File: src/rtl/meas_sequencer_if.sv
// Signal bundle between the measurement sequencer and its environment:
// counter datapath inputs, control inputs, UART byte stream and status.
//
// Byte stream handshake: the sequencer (master modport) drives tx_data and
// tx_valid; a byte transfers on every rising clk edge where tx_valid=1 and
// tx_ready=1. Once tx_valid is raised, tx_data and tx_valid stay unchanged
// until that transfer happens; tx_ready may toggle freely.
interface meas_sequencer_if;
    logic        start;
    logic        abort;
    logic [1:0]  opcode;
    logic [31:0] cnt_a;
    logic [31:0] cnt_ref;
    logic        tx_ready;
    logic        cnt_clr;
    logic        gate;
    logic [7:0]  tx_data;
    logic        tx_valid;
    logic        busy;
    logic        done;
    logic [3:0]  state;

    modport master (
        input  start, abort, opcode, cnt_a, cnt_ref, tx_ready,
        output cnt_clr, gate, tx_data, tx_valid, busy, done, state
    );

    modport slave (
        output start, abort, opcode, cnt_a, cnt_ref, tx_ready,
        input  cnt_clr, gate, tx_data, tx_valid, busy, done, state
    );
endinterface

File: src/rtl/meas_sequencer.sv
// Measurement sequencer: clears the counter datapath, opens a gate window of
// GATE_CYCLES clocks, waits SETTLE_CYCLES for the counters to settle, latches
// both counts and ships them as an 11-byte checksummed frame over a
// valid/ready byte stream. Every output is a register loaded from the
// next-state decode, so outputs change exactly when the state does.
module meas_sequencer #(
    parameter int GATE_CYCLES   = 50000000,
    parameter int SETTLE_CYCLES = 4
) (
    input  logic           clk,
    input  logic           rst,
    meas_sequencer_if.master bus
);

    typedef enum logic [3:0] {
        IDLE   = 4'd0,
        CLEAR  = 4'd1,
        GATE   = 4'd2,
        SETTLE = 4'd3,
        LATCH  = 4'd4,
        SEND   = 4'd5,
        DONE   = 4'd6
    } state_t;

    // Counters run 0..N-1, so a width holding N never wraps inside a window.
    localparam int GW = (GATE_CYCLES   > 1) ? $clog2(GATE_CYCLES + 1)   : 1;
    localparam int SW = (SETTLE_CYCLES > 1) ? $clog2(SETTLE_CYCLES + 1) : 1;
    localparam logic [GW-1:0] GATE_LAST   = GW'(GATE_CYCLES - 1);
    localparam logic [SW-1:0] SETTLE_LAST = SW'(SETTLE_CYCLES - 1);
    localparam logic [3:0]    LAST_BYTE   = 4'd10;

    state_t        state_q, state_d;
    logic [GW-1:0] gate_cnt_q, gate_cnt_d;
    logic [SW-1:0] settle_cnt_q, settle_cnt_d;
    logic [3:0]    idx_q, idx_d;
    logic [1:0]    mode_q, mode_d;
    logic [31:0]   a_snap_q, a_snap_d;
    logic [31:0]   r_snap_q, r_snap_d;

    logic          cnt_clr_q, gate_q, tx_valid_q, busy_q, done_q;
    logic [7:0]    tx_data_q, tx_data_d;
    logic [7:0]    checksum;
    logic [7:0]    frame_byte;

    // State register.
    always_ff @(posedge clk) begin
        if (rst) state_q <= IDLE;
        else     state_q <= state_d;
    end

    // Next-state decode, datapath next values and the byte to present next.
    always_comb begin
        state_d      = state_q;
        gate_cnt_d   = gate_cnt_q;
        settle_cnt_d = settle_cnt_q;
        idx_d        = idx_q;
        mode_d       = mode_q;
        a_snap_d     = a_snap_q;
        r_snap_d     = r_snap_q;

        case (state_q)
            IDLE: begin
                if (bus.start) begin
                    mode_d  = bus.opcode;
                    state_d = CLEAR;
                end
            end
            CLEAR: begin
                if (bus.abort) begin
                    state_d = IDLE;
                end else begin
                    gate_cnt_d = '0;
                    state_d    = GATE;
                end
            end
            GATE: begin
                if (bus.abort) begin
                    state_d = IDLE;
                end else if (gate_cnt_q == GATE_LAST) begin
                    settle_cnt_d = '0;
                    state_d      = SETTLE;
                end else begin
                    gate_cnt_d = gate_cnt_q + GW'(1);
                end
            end
            SETTLE: begin
                if (bus.abort) begin
                    state_d = IDLE;
                end else if (settle_cnt_q == SETTLE_LAST) begin
                    state_d = LATCH;
                end else begin
                    settle_cnt_d = settle_cnt_q + SW'(1);
                end
            end
            LATCH: begin
                a_snap_d = bus.cnt_a;
                r_snap_d = bus.cnt_ref;
                idx_d    = '0;
                state_d  = SEND;
            end
            SEND: begin
                if (tx_valid_q && bus.tx_ready) begin
                    if (idx_q == LAST_BYTE) state_d = DONE;
                    else                    idx_d   = idx_q + 4'd1;
                end
            end
            DONE:    state_d = IDLE;
            default: state_d = IDLE;
        endcase

        checksum = 8'hA5 ^ {6'b0, mode_q}
                 ^ a_snap_d[31:24] ^ a_snap_d[23:16] ^ a_snap_d[15:8] ^ a_snap_d[7:0]
                 ^ r_snap_d[31:24] ^ r_snap_d[23:16] ^ r_snap_d[15:8] ^ r_snap_d[7:0];

        case (idx_d)
            4'd0:    frame_byte = 8'hA5;
            4'd1:    frame_byte = {6'b0, mode_q};
            4'd2:    frame_byte = a_snap_d[31:24];
            4'd3:    frame_byte = a_snap_d[23:16];
            4'd4:    frame_byte = a_snap_d[15:8];
            4'd5:    frame_byte = a_snap_d[7:0];
            4'd6:    frame_byte = r_snap_d[31:24];
            4'd7:    frame_byte = r_snap_d[23:16];
            4'd8:    frame_byte = r_snap_d[15:8];
            4'd9:    frame_byte = r_snap_d[7:0];
            default: frame_byte = checksum;
        endcase

        tx_data_d = (state_d == SEND) ? frame_byte : 8'h00;
    end

    // Datapath registers and registered outputs derived from the next state.
    always_ff @(posedge clk) begin
        if (rst) begin
            gate_cnt_q   <= '0;
            settle_cnt_q <= '0;
            idx_q        <= '0;
            mode_q       <= '0;
            a_snap_q     <= '0;
            r_snap_q     <= '0;
            cnt_clr_q    <= 1'b0;
            gate_q       <= 1'b0;
            tx_valid_q   <= 1'b0;
            tx_data_q    <= 8'h00;
            busy_q       <= 1'b0;
            done_q       <= 1'b0;
        end else begin
            gate_cnt_q   <= gate_cnt_d;
            settle_cnt_q <= settle_cnt_d;
            idx_q        <= idx_d;
            mode_q       <= mode_d;
            a_snap_q     <= a_snap_d;
            r_snap_q     <= r_snap_d;
            cnt_clr_q    <= (state_d == CLEAR);
            gate_q       <= (state_d == GATE);
            tx_valid_q   <= (state_d == SEND);
            tx_data_q    <= tx_data_d;
            busy_q       <= (state_d != IDLE);
            done_q       <= (state_d == DONE);
        end
    end

    assign bus.cnt_clr  = cnt_clr_q;
    assign bus.gate     = gate_q;
    assign bus.tx_data  = tx_data_q;
    assign bus.tx_valid = tx_valid_q;
    assign bus.busy     = busy_q;
    assign bus.done     = done_q;
    assign bus.state    = state_q;

endmodule

File: src/flat_wrapper.sv
// flat-port wrapper written by rule: the top's interface ports become plain ports
module meas_sequencer_flat 
#(
    parameter int GATE_CYCLES   = 50000000,
    parameter int SETTLE_CYCLES = 4
)
  (clk, rst, bus_start, bus_abort, bus_opcode, bus_cnt_a, bus_cnt_ref, bus_tx_ready, bus_cnt_clr, bus_gate, bus_tx_data, bus_tx_valid, bus_busy, bus_done, bus_state);
  meas_sequencer_if bus_i ();
  input  logic clk;
  input  logic rst;
  input wire logic [$bits(bus_i.start)-1:0] bus_start;
  input wire logic [$bits(bus_i.abort)-1:0] bus_abort;
  input wire logic [$bits(bus_i.opcode)-1:0] bus_opcode;
  input wire logic [$bits(bus_i.cnt_a)-1:0] bus_cnt_a;
  input wire logic [$bits(bus_i.cnt_ref)-1:0] bus_cnt_ref;
  input wire logic [$bits(bus_i.tx_ready)-1:0] bus_tx_ready;
  output wire logic [$bits(bus_i.cnt_clr)-1:0] bus_cnt_clr;
  output wire logic [$bits(bus_i.gate)-1:0] bus_gate;
  output wire logic [$bits(bus_i.tx_data)-1:0] bus_tx_data;
  output wire logic [$bits(bus_i.tx_valid)-1:0] bus_tx_valid;
  output wire logic [$bits(bus_i.busy)-1:0] bus_busy;
  output wire logic [$bits(bus_i.done)-1:0] bus_done;
  output wire logic [$bits(bus_i.state)-1:0] bus_state;
  assign bus_i.start = bus_start;
  assign bus_i.abort = bus_abort;
  assign bus_i.opcode = bus_opcode;
  assign bus_i.cnt_a = bus_cnt_a;
  assign bus_i.cnt_ref = bus_cnt_ref;
  assign bus_i.tx_ready = bus_tx_ready;
  assign bus_cnt_clr = bus_i.cnt_clr;
  assign bus_gate = bus_i.gate;
  assign bus_tx_data = bus_i.tx_data;
  assign bus_tx_valid = bus_i.tx_valid;
  assign bus_busy = bus_i.busy;
  assign bus_done = bus_i.done;
  assign bus_state = bus_i.state;
  meas_sequencer #(.GATE_CYCLES(GATE_CYCLES), .SETTLE_CYCLES(SETTLE_CYCLES)) u_core (.clk(clk), .rst(rst), .bus(bus_i));
endmodule
File: config.mk
export PLATFORM = asap7
export DESIGN_NAME = meas_sequencer_flat
export DESIGN_NICKNAME = d
export VERILOG_FILES = /design/src/rtl/meas_sequencer_if.sv /design/src/rtl/meas_sequencer.sv /design/src/flat_wrapper.sv
export SDC_FILE = /design/constraint.sdc
export NUM_CORES = 1
export LEC_CHECK = 0
export BUFFER_PORTS_ARGS = -buffer_cell BUFx2_ASAP7_75t_R
export CORE_UTILIZATION = 55
export CORNER = WC
export DETAILED_ROUTE_END_ITERATION = 8
export PLACE_DENSITY = 0.88
export RECOVER_POWER = 50
export SLEW_MARGIN = 20
export SYNTH_ARGS = -nofsm -noshare
export SYNTH_HDL_FRONTEND = slang
export SYNTH_SLANG_ARGS = --single-unit
File: constraint.sdc
# times in ps, capacitances in fF
create_clock -name clk -period 535 [get_ports clk]
set_clock_uncertainty 15 [all_clocks]
set_input_delay 53.5 -clock clk [delete_from_list [all_inputs] [get_ports clk]]
set_output_delay 53.5 -clock clk [all_outputs]
set_load 3 [all_outputs]
==> results of run 1 <==
## placed cells by master (no fill, tap or decap), types with 32 or more instances in the layout
cell type | Yosys | final
BUFx2 | 76 | 234
DFFHQNx1 | 115 | 112
AND2x2 | 70 | 70
INVx1 | 64 | 62
NAND2x1 | 64 | 62
OA21x2 | 51 | 51
XNOR2x2 | 49 | 49
AND4x1 | 49 | 46
OA211x2 | 39 | 39
AND3x1 | 38 | 37
OR4x1 | 32 | 32
## registers in the layout (all words and copies together), names as in the netlist
| signal | count |
|---|---|
| u_core.a_snap_q | 32 |
| u_core.bus.busy | 1 |
| u_core.bus.cnt_clr | 1 |
| u_core.bus.done | 1 |
| u_core.bus.gate | 1 |
| u_core.bus.state | 3 |
| u_core.bus.tx_data | 8 |
| u_core.bus.tx_valid | 1 |
| u_core.gate_cnt_q | 26 |
| u_core.idx_q | 4 |
| u_core.mode_q | 2 |
| u_core.r_snap_q | 32 |
| u_core.settle_cnt_q | 3 |
## repair_timing
item | in CTS | in global routing
cloned | 0 | 0
hold endpoints to repair | 45 | 2
gates resized for setup | 20 | 22
pin swaps | 16 | 15
setup buffers | 12 | 8
hold buffers | 54 | 2
setup endpoints to repair | 19 | 22
## per-layer routing
metal  part of all wire, %  routed length, µm  vias to the layer above  track usage, %
M6                       0                  0                        0               0
M4                      11                330                      100           3.338
M5                     3.3                 94                        0           3.300
M2                      33                941                     5262           25.52
M3                      53               1511                      734           26.46
M1                       -                  -                     3769               -
M7                       0                  0                        -         0.08071
## kinds of logic after synthesis
logic type | synth area share, %
compound gates | 29.85
xor+xnor | 8.327
buf+inv | 7.546
flops | 27.64
other cells | 0.03605
simple gates | 26.60
## path summary, 6_finish.rpt
check	startpoint	end	depth (start not counted)
worst min-delay path	bus_cnt_ref[9]	u_core.r_snap_q[9]	3
worst min register to register	u_core.settle_cnt_q[2]	u_core.settle_cnt_q[2]	1
worst max register to register	u_core.bus.state[1]	u_core.gate_cnt_q[24]	8
worst max-delay path	u_core.bus.state[1]	u_core.gate_cnt_q[24]	8
## power by group through the flow
stage	logic, mW	registers, mW	clock network [mW]
after global routing	0.0494	0.204	0.243
after global placement	0.0386	0.210	0
final	0.0476	0.204	0.235
after detailed placement	0.0391	0.210	0
after CTS	0.0463	0.204	0.234
after floorplan	0.0266	0.210	0
## layout make-up
| cell class | count | area [µm²] | area share [%] |
|---|---|---|---|
| multi-input cells | 660 | 78.80 | 53.86 |
| repair buffers | 276 | 22.32 | 15.26 |
| clock inverters | 6 | 0.4666 | 0.3189 |
| tie cells | 1 | 0.04374 | 0.02990 |
| inverters | 66 | 3.047 | 2.083 |
| well taps | 108 | 3.149 | 2.152 |
| flip-flops and latches | 115 | 33.61 | 22.97 |
| clock buffers | 26 | 4.870 | 3.328 |
## tightest hold or removal path: cells and delay by family
family          cells  cell delay (ps)
buf+inv             2               59
compound gates      1               50
## metrics by stage
| step | hold WS, ps | power, mW |
|---|---|---|
| 2_1_floorplan | 55.35 | 0.2363 |
| 3_3_place_gp | 65.08 | 0.2489 |
| 3_5_place_dp | 65.14 | 0.2493 |
| 4_1_cts | 1.327 | 0.4841 |
| 5_1_grt | 1.731 | 0.4961 |
| 6_report | 6.368 | 0.4867 |
==> results.ini, run 1 <==
[run_status]
status=finished with violations
violations=setup timing

[pwr]
seqPwrFrac_pct=41.9
pwr-share-comb_pct=9.8
peakVddDrop_uv=1636
intPower_mw=0.3743
p_switching_mw=0.1101
powerDensity_nw_per_um2=3326
leakage_nw=2248
clockPowerShare_pct=48.3
swShare_pct=22.63

[sta]
fin_crit_sh_pct=101.4
slew_headroom_pct=54.75
slew_violations=0
finalSetupTns_ps=-37.43
final.setup.worst_slack_ps=-7.619
fmax_mhz=1843
layout_min_cycle_time_ps=542.6
finalHoldViolCount=0
finalSetupViolations=9
rsz0062_at_grt=true
worstMarginPinSlew_ps=144.8

[final_layout]
nFillCells=873
fin_nets=1208
area_delta_synth_final_pct=20.58
layout-drive-gt1-share_pct=55.13
final_area_um2=146.3
fin_cells=1258
utilization_pct=67.82
n_antenna_cell=0

[critical_path]
crit_chain=BUFx3 > OR4x2 > OR2x4 > OA31x2 > OR5x1 > BUFx3 > OR3x1 > AND3x1
crit_arrival_ps=646
reg2reg_slack_ps=-8
path_class=reg2reg
endpoint_kind=flop
crit_path_frequent_cell=BUFx3
cpLargestDelayFamily=simple AND/OR/NAND/NOR gates
startpoint_type=flop
required_ps=638
crit_path_max_fanout=5
cpPeakStageDelay_ps=119
worst-path-buf-inv=2
critPathSlowestCell=DFFHQNx3

[drt]
finalWirelength_mm=2.877
vias=9865
dr.pass1.iters=4
vias_per_cell=7.842
wire_per_inst_um=2.287
route.antenna.remaining_nets=0
first_iter_violations=281
drc=0

[cts]
root_buffer=BUFx4
cts_tree=done
clkSlewWorstSetupHoldPaths_ps=21
numCtsBuffers=17
cts_max_level=4
cts_buffer_depth=2
insertion_delay_ps=126
clock-sinks=115

[worst_hold_path]
hp-class=in2reg

[placement]
place_ws_ps=-23.79
gp_congestion=0.5893
numPlacedInstances=1150
port_buffers=86
placed_cell_area_um2=134.0
hpwl_mm=1.982

[synth]
post-synth-top-count-cell=DFFHQNx1
synthFlopType=DFFHQNx1
synthDominantCellAreaShare_pct=27.64
synth_cell_types=45
ys_seq_area_share_pct=27.64
avgSynthCellArea_um2=0.1313
synth_top_cells_by_count=115 x DFFHQNx1, 76 x BUFx2, 70 x AND2x2
syn_nets=995
synth_area_um2=121.3
ys_ff_latch=115
yosys-top-cells-area=DFFHQNx1 28%, XNOR2x2 6.5%, OA31x2 5.4%, AND2x2 5.0%, NAND2x1 4.6%
ys_warn_count=1
synth_top_area_cell=DFFHQNx1
synthArstFlopShare_pct=0
syn_inst=924

[floorplanning]
num_rows=54
ioPinCount=88
die_width_um=16.85
start_util_pct=56.24
fp.coreArea_um2=215.7
dieArea_um2=284.0
die_h_um=16.85

[global_routing]
grt-ovfl-total=0
grt_pass1_vias=9323
grt_pass1_wl_mm=4.457
grt_max_degree=35
grt_usage_pct=12.16

[flow_run]
maxCapViolCount=0

Note: power is estimated with default switching activity, not from simulation.
==> run 2, diff against run 1 <==
--- a/config.mk
+++ b/config.mk
@@ -5,12 +5,14 @@
 export SDC_FILE = /design/constraint.sdc
 export NUM_CORES = 1
 export LEC_CHECK = 0
+export ABC_AREA = 1
 export BUFFER_PORTS_ARGS = -buffer_cell BUFx2_ASAP7_75t_R
-export CORE_UTILIZATION = 55
+export CORE_UTILIZATION = 54
 export CORNER = WC
 export DETAILED_ROUTE_END_ITERATION = 8
 export PLACE_DENSITY = 0.88
 export RECOVER_POWER = 50
+export REMOVE_ABC_BUFFERS = 1
 export SLEW_MARGIN = 20
 export SYNTH_ARGS = -nofsm -noshare
 export SYNTH_HDL_FRONTEND = slang
==> results.ini, run 2 <==
[drt]
drc=0  ; unchanged
dr.pass1.iters=4  ; unchanged
finalWirelength_mm=2.475  ; was 2.877 mm
vias=8504  ; was 9,865
first_iter_violations=127  ; was 281
route.antenna.remaining_nets=0  ; unchanged
wire_per_inst_um=1.953  ; was 2.287 µm
vias_per_cell=6.712  ; was 7.842

[cts]
cts_tree=done  ; unchanged
insertion_delay_ps=123  ; was 126 ps
cts_max_level=4  ; unchanged
numCtsBuffers=17  ; unchanged
root_buffer=BUFx4  ; unchanged
clock-sinks=115  ; unchanged
cts_buffer_depth=2  ; unchanged
clkSlewWorstSetupHoldPaths_ps=22  ; was 21 ps

[pwr]
peakVddDrop_uv=2230  ; was 1636 µV
leakage_nw=2033  ; was 2248 nW
powerDensity_nw_per_um2=3824  ; was 3326 nW/µm²
fin_total_pwr_mw=0.5322  ; was 0.4867 mW

[final_layout]
reg_top3=u_core.a_snap_q: 32 flops, u_core.r_snap_q: 32 flops, u_core.gate_cnt_q: 26 flops  ; unchanged
n_antenna_cell=0  ; unchanged
utilization_pct=70.34  ; was 67.82%
fin_cells=1267  ; was 1,258
fin_nets=1221  ; was 1,208
final_cell_mix=243 x BUFx2, 123 x NOR2x1, 115 x DFFHQNx1  ; was 234 x BUFx2, 112 x DFFHQNx1, 70 x AND2x2
layout-drive-gt1-share_pct=41.10  ; was 55.13%
area_delta_synth_final_pct=28.83  ; was 20.58%
final_common_cell=BUFx2  ; unchanged
final_area_um2=139.2  ; was 146.3 µm²

[placement]
numPlacedInstances=1140  ; was 1,150
hpwl_mm=1.635  ; was 1.982 mm
placed_cell_area_um2=123.5  ; was 134.0 µm²
gp_congestion=0.5647  ; was 0.5893
port_buffers=86  ; unchanged
place_ws_ps=-8.367  ; was -23.79 ps

[critical_path]
r2r-start=u_core.bus.state[2]  ; was u_core.bus.state[1]
r2r-end=u_core.bus.tx_data[1]  ; was u_core.gate_cnt_q[24]
crit_arrival_ps=632  ; was 646 ps
reg2regPathDepth=13  ; was 8
crit_path_max_fanout=5  ; unchanged
reg2reg_slack_ps=-18  ; was -8 ps
path_class=reg2reg  ; unchanged
required_ps=614  ; was 638 ps
crit_path_end=u_core.bus.tx_data[1]  ; was u_core.gate_cnt_q[24]
startpoint_type=flop  ; unchanged
critPathLaunch=u_core.bus.state[2]  ; was u_core.bus.state[1]
endpoint_kind=flop  ; unchanged

[floorplanning]
fp.coreArea_um2=197.9  ; was 215.7 µm²
ioPinCount=88  ; unchanged
num_rows=52  ; was 54
dieArea_um2=260.6  ; was 284.0 µm²
die_h_um=16.14  ; was 16.85 µm
start_util_pct=54.60  ; was 56.24%
die_width_um=16.14  ; was 16.85 µm

[synth]
synth_top_cells_by_count=124 x NOR2x1, 115 x DFFHQNx1, 114 x NAND2x1  ; was 115 x DFFHQNx1, 76 x BUFx2, 70 x AND2x2
synth_top_area_cell=DFFHQNx1  ; unchanged
ys_warn_count=1  ; unchanged
synthDominantCellAreaShare_pct=31.04  ; was 27.64%
ys_ff_latch=115  ; unchanged
avgSynthCellArea_um2=0.1233  ; was 0.1313 µm²
synth_area_um2=108.0  ; was 121.3 µm²
ys_seq_area_share_pct=31.04  ; was 27.64%
synthArstFlopShare_pct=0  ; unchanged
yosys-top-cells-area=DFFHQNx1 31%, NOR2x1 10%, NAND2x1 9.2%, OAI21x1 8.1%, XOR2x2 6.1%  ; was DFFHQNx1 28%, XNOR2x2 6.5%, OA31x2 5.4%, AND2x2 5.0%, NAND2x1 4.6%
synth_cell_types=39  ; was 45
synthFlopType=DFFHQNx1  ; unchanged
syn_inst=876  ; was 924
post-synth-top-count-cell=NOR2x1  ; was DFFHQNx1

[sta]
finalSetupViolations=6  ; was 9
fmax_mhz=1810  ; was 1843 MHz
slew_violations=0  ; unchanged
hold_slack_ps=4.246  ; was 6.368 ps
rsz0062_at_grt=true  ; unchanged
slew_headroom_pct=38.69  ; was 54.75%
layout_min_cycle_time_ps=552.5  ; was 542.6 ps
finalHoldViolCount=0  ; unchanged
fin_crit_sh_pct=103.3  ; was 101.4%
finalSetupTns_ps=-51.07  ; was -37.43 ps
worstMarginPinSlew_ps=196.2  ; was 144.8 ps
final.setup.worst_slack_ps=-17.50  ; was -7.619 ps

[global_routing]
grt_pass1_wl_mm=3.857  ; was 4.457 mm
grt_usage_pct=11.42  ; was 12.16%
grt_pass1_vias=8108  ; was 9,323
grt_max_degree=51  ; was 35
grt-ovfl-total=0  ; unchanged

[worst_hold_path]
hp-class=in2reg  ; unchanged

[flow_run]
maxCapViolCount=0  ; unchanged

[run_status]
violations=setup timing  ; unchanged
status=finished with violations  ; unchanged

==> run 2: how the worst min path moves through the flow <==
stage	to	start	slack [ps]	depth (start not counted)
after global routing	u_core.bus.cnt_clr	bus_start	0.2	4
after floorplan	u_core.bus.state[0]	rst	30	1
after CTS	u_core.mode_q[0]	bus_opcode[0]	3	4
final	u_core.bus.cnt_clr	bus_start	4	4
after global placement	u_core.gate_cnt_q[1]	u_core.gate_cnt_q[1]	64	1
after detailed placement	u_core.gate_cnt_q[1]	u_core.gate_cnt_q[1]	69	1
==> run 2: timing repair <==
action | in CTS | in global routing
endpoints found under the setup margin | 8 | 16
pin swaps | 9 | 28
setup buffers | 11 | 15
hold buffers | 65 | 1
cloned | 3 | 0
resized for setup | 18 | 18
hold endpoints to repair | 75 | 1
==> run 2: worst max-delay path: stages, from the launching register on <==
cell      delay (ps)
DFFHQNx1          97
BUFx3             41
BUFx6f            29
NOR3x2            25
NAND3x1           26
BUFx3             35
OAI21x1           20
OAI21x1           58
BUFx2             55
NOR3x1            23
NOR2x1            22
NAND2x1           27
NOR3x1            26
AOI21x1           20
==> run 2: logic make-up after synthesis <==
kind of cell	synth area share, %
other	0.04049
and+or+nand+nor	33.89
DFF	31.04
xor gates and xnor gates	7.625
AOI/OAI and AO/OA	20.28
buffers and inverters	7.126
==> run 2: area by class of cell <==
class,count,area (µm²)
multi-input cells,623,67.83
fillers,783,58.70
flip-flops and latches,115,33.53
repair buffers,288,23.12
clock buffers,32,6.751
inverters,104,4.870
well taps,104,3.033
tie cells,1,0.04374
==> run 2: where the power goes <==
group	leakage, nW	total [mW]	switching (mW)	internal (mW)
clock network	140	0.292	0.0870	0.205
logic	1600	0.0365	0.0184	0.0164
registers	289	0.203	0.000964	0.202
==> run 2: metal layers <==
layer	wire length, µm	up-vias	global-route usage, %
M3	1267	497	24.14
M6	0	0	0
M5	70	0	2.493
M7	0	-	0
M2	873	4592	25.64
M1	-	3331	-
M4	264	84	2.910
==> run 3, diff against run 2 <==
--- a/config.mk
+++ b/config.mk
@@ -7,12 +7,13 @@
 export LEC_CHECK = 0
 export ABC_AREA = 1
 export BUFFER_PORTS_ARGS = -buffer_cell BUFx2_ASAP7_75t_R
-export CORE_UTILIZATION = 54
+export CORE_UTILIZATION = 60
 export CORNER = WC
 export DETAILED_ROUTE_END_ITERATION = 8
-export PLACE_DENSITY = 0.88
+export PLACE_DENSITY = 0.92
 export RECOVER_POWER = 50
 export REMOVE_ABC_BUFFERS = 1
+export SETUP_SLACK_MARGIN = 5.0
 export SLEW_MARGIN = 20
 export SYNTH_ARGS = -nofsm -noshare
 export SYNTH_HDL_FRONTEND = slang
==> constraint.sdc (replaced) <==
# times in ps, capacitances in fF
create_clock -name clk -period 630 [get_ports clk]
set_clock_uncertainty 15 [all_clocks]
set_input_delay 63 -clock clk [delete_from_list [all_inputs] [get_ports clk]]
set_output_delay 63 -clock clk [all_outputs]
set_load 3 [all_outputs]
==> results.ini, run 3 (synthesis results as in run 2) <==
[global_routing]
grt_max_degree=43  ; was 51
grt_pass1_wl_mm=3.636  ; was 3.857 mm
grt-ovfl-total=0  ; unchanged
grt_pass1_vias=7575  ; was 8,108
grt_usage_pct=11.64  ; was 11.42%

[critical_path]
crit_path_frequent_cell=XOR2x2
path_class=reg2reg  ; unchanged
reg2regPathDepth=10  ; was 13
startpoint_type=flop  ; unchanged
required_ps=708  ; was 614 ps
crit_chain=AND2x4 > NAND2x2 > BUFx10 > NOR2x1 > AO21x1 > XOR2x2 > XOR2x2 > OR2x2 > NAND2x1 > AOI21x1  ; was BUFx3 > BUFx6f > NOR3x2 > NAND3x1 > BUFx3 > OAI21x1 > OAI21x1 > BUFx2 > NOR3x1 > NOR2x1 > NAND2x1 > NOR3x1 > AOI21x1
endpoint_kind=flop  ; unchanged
path_depth=10  ; was 13
reg2reg_slack_ps=14  ; was -18 ps
crit_path_max_fanout=40  ; was 5
cpPeakStageDelay_ps=105  ; was 97 ps
crit_path_end=u_core.bus.tx_data[0]  ; was u_core.bus.tx_data[1]
worst-path-buf-inv=1  ; was 4
r2r-start=u_core.bus.state[0]  ; was u_core.bus.state[2]
critPathSlowestCell=DFFHQNx1  ; unchanged
crit_arrival_ps=694  ; was 632 ps
critPathLaunch=u_core.bus.state[0]  ; was u_core.bus.state[2]
cpLargestDelayFamily=simple AND/OR/NAND/NOR gates  ; was buffers and inverters
r2r-end=u_core.bus.tx_data[0]  ; was u_core.bus.tx_data[1]

[final_layout]
fin_cells=1175  ; was 1,267
multi_input_area_um2=66.76  ; was 67.83 µm²
layout-drive-gt1-share_pct=35.19  ; was 41.10%
n_antenna_cell=0  ; unchanged
regArea_um2=33.53  ; unchanged
fin_nets=1136  ; was 1,221
final_cell_mix=199 x BUFx2, 124 x NOR2x1, 115 x DFFHQNx1  ; was 243 x BUFx2, 123 x NOR2x1, 115 x DFFHQNx1
reg_top3=u_core.a_snap_q: 32 flops, u_core.r_snap_q: 32 flops, u_core.gate_cnt_q: 26 flops  ; unchanged
final_common_cell=BUFx2  ; unchanged
nFillCells=723  ; was 783
area_delta_synth_final_pct=19.27  ; was 28.83%

[placement]
gp_congestion=0.5670  ; was 0.5647
port_buffers=86  ; unchanged
hpwl_mm=1.504  ; was 1.635 mm
numPlacedInstances=1041  ; was 1,140
place_ws_ps=26.82  ; was -8.367 ps

[sta]
finalHoldViolCount=0  ; unchanged
slew_violations=0  ; unchanged
final.setup.worst_slack_ps=14.27  ; was -17.50 ps
worstMarginPinSlew_ps=244.4  ; was 196.2 ps
layout_min_cycle_time_ps=615.7  ; was 552.5 ps
fmax_mhz=1624  ; was 1810 MHz
rsz0062_at_grt=false  ; was true
finalSetupViolations=0  ; was 6
finalSetupTns_ps=0  ; was -51.07 ps
hold_slack_ps=1.877  ; was 4.246 ps
fin_crit_sh_pct=97.74  ; was 103.3%
slew_headroom_pct=23.63  ; was 38.69%

[cts]
cts_buffer_depth=2  ; unchanged
numCtsBuffers=17  ; unchanged
clkSlewWorstSetupHoldPaths_ps=21  ; was 22 ps
cts_max_level=4  ; unchanged
cts_tree=done  ; unchanged
root_buffer=BUFx4  ; unchanged
insertion_delay_ps=124  ; was 123 ps
clock-sinks=115  ; unchanged

[drt]
m2_length_um=821  ; was 873 µm
wire_per_inst_um=1.947  ; was 1.953 µm
wl_m3_mm=1.154  ; was 1.267 mm
vias_per_cell=6.842  ; was 6.712
first_iter_violations=176  ; was 127
route.antenna.remaining_nets=0  ; unchanged
finalWirelength_mm=2.288  ; was 2.475 mm
drc=0  ; unchanged
dr.pass1.iters=3  ; was 4
vias=8039  ; was 8,504
dr_wl_m4_um=249  ; was 264 µm

[floorplanning]
dieArea_um2=237.7  ; was 260.6 µm²
die_h_um=15.42  ; was 16.14 µm
start_util_pct=60.98  ; was 54.60%
fp.coreArea_um2=177.2  ; was 197.9 µm²
num_rows=49  ; was 52
ioPinCount=88  ; unchanged
die_width_um=15.42  ; was 16.14 µm

[pwr]
powerDensity_nw_per_um2=3214  ; was 3824 nW/µm²
peakVddDrop_uv=1478  ; was 2230 µV
intPower_mw=0.3238  ; was 0.4238 mW
pwr-share-comb_pct=7.7  ; was 6.8%
swShare_pct=21.40  ; was 19.98%
fin_total_pwr_mw=0.4142  ; was 0.5322 mW
clockPowerShare_pct=50.6  ; was 55.0%
leakage_nw=1724  ; was 2033 nW
p_switching_mw=0.08862  ; was 0.1064 mW
seqPwrFrac_pct=41.7  ; was 38.2%

[worst_hold_path]
hp-class=in2reg  ; unchanged
hold_depth=4  ; unchanged

[flow_run]
maxCapViolCount=0  ; unchanged

[run_status]
status=completed  ; was finished with violations

## run 3: cell count changes in the layout (fill, tap and decap cells not counted), moves of 4 or more
cell     previous run  this run
INVx2              11         6
BUFx3              22         1
INVx1              89        94
BUFx6f             20         2
INVx3               1         5
BUFx2             243       199
NAND2x2            15        11
## run 3: metrics by stage
step	instance area [µm²]	util [%]
finish	128.9	72.73
global route	128.9	72.73
CTS	128.2	72.33
detailed placement	115.8	65.33
global placement	115.8	65.33
floorplan	105.1	-
## run 3: cell type report
cell class                 count  area share [%]
clock inverter                 4          0.2489
multi-input combinational    622           51.81
clock buffer                  27           4.119
inverter                     104           3.711
sequential                   115           26.02
tie                            1         0.03394
timing repair buffer         204           11.84
tap                           98           2.218
## run 3: power groups by stage
| stage | Combinational, mW | Clock, mW | Sequential (mW) |
|---|---|---|---|
| after floorplan | 0.0107 | 0 | 0.178 |
| after global placement | 0.0232 | 0 | 0.178 |
| after detailed placement | 0.0232 | 0 | 0.178 |
| after CTS | 0.0309 | 0.210 | 0.173 |
| after global routing | 0.0332 | 0.216 | 0.173 |
| final | 0.0318 | 0.210 | 0.173 |
## run 3: worst min path at each step
stage                          from                    to  slack, ps
2_1_floorplan                   rst   u_core.bus.state[0]         39
3_3_place_gp   u_core.gate_cnt_q[1]  u_core.gate_cnt_q[1]         64
3_5_place_dp   u_core.gate_cnt_q[1]  u_core.gate_cnt_q[1]         66
4_1_cts              bus_cnt_ref[2]    u_core.r_snap_q[2]        0.1
5_1_grt              bus_cnt_ref[1]    u_core.r_snap_q[1]        0.7
6_report            bus_cnt_ref[12]   u_core.r_snap_q[12]          2
## run 3: worst min-delay path, cell delays in order
cell and delay (ps):
BUFx2 23, INVx1 17, OAI21x1 24, AND2x2 32
## run 3: repair_timing
item	4_1_cts	5_1_grt
setup buffers	0	4
setup endpoints to repair	0	7
hold buffers	93	6
hold endpoints to repair	69	6
resized for setup	0	2
## run 3: metal layers
layer | up-vias | global-route usage, % | share of wire [%]
M1 | 3164 | - | -
M3 | 561 | 23.70 | 50
M2 | 4249 | 26.60 | 36
M4 | 65 | 3.032 | 11
M7 | - | 0 | 0
M5 | 0 | 3.135 | 2.7
M6 | 0 | 0 | 0
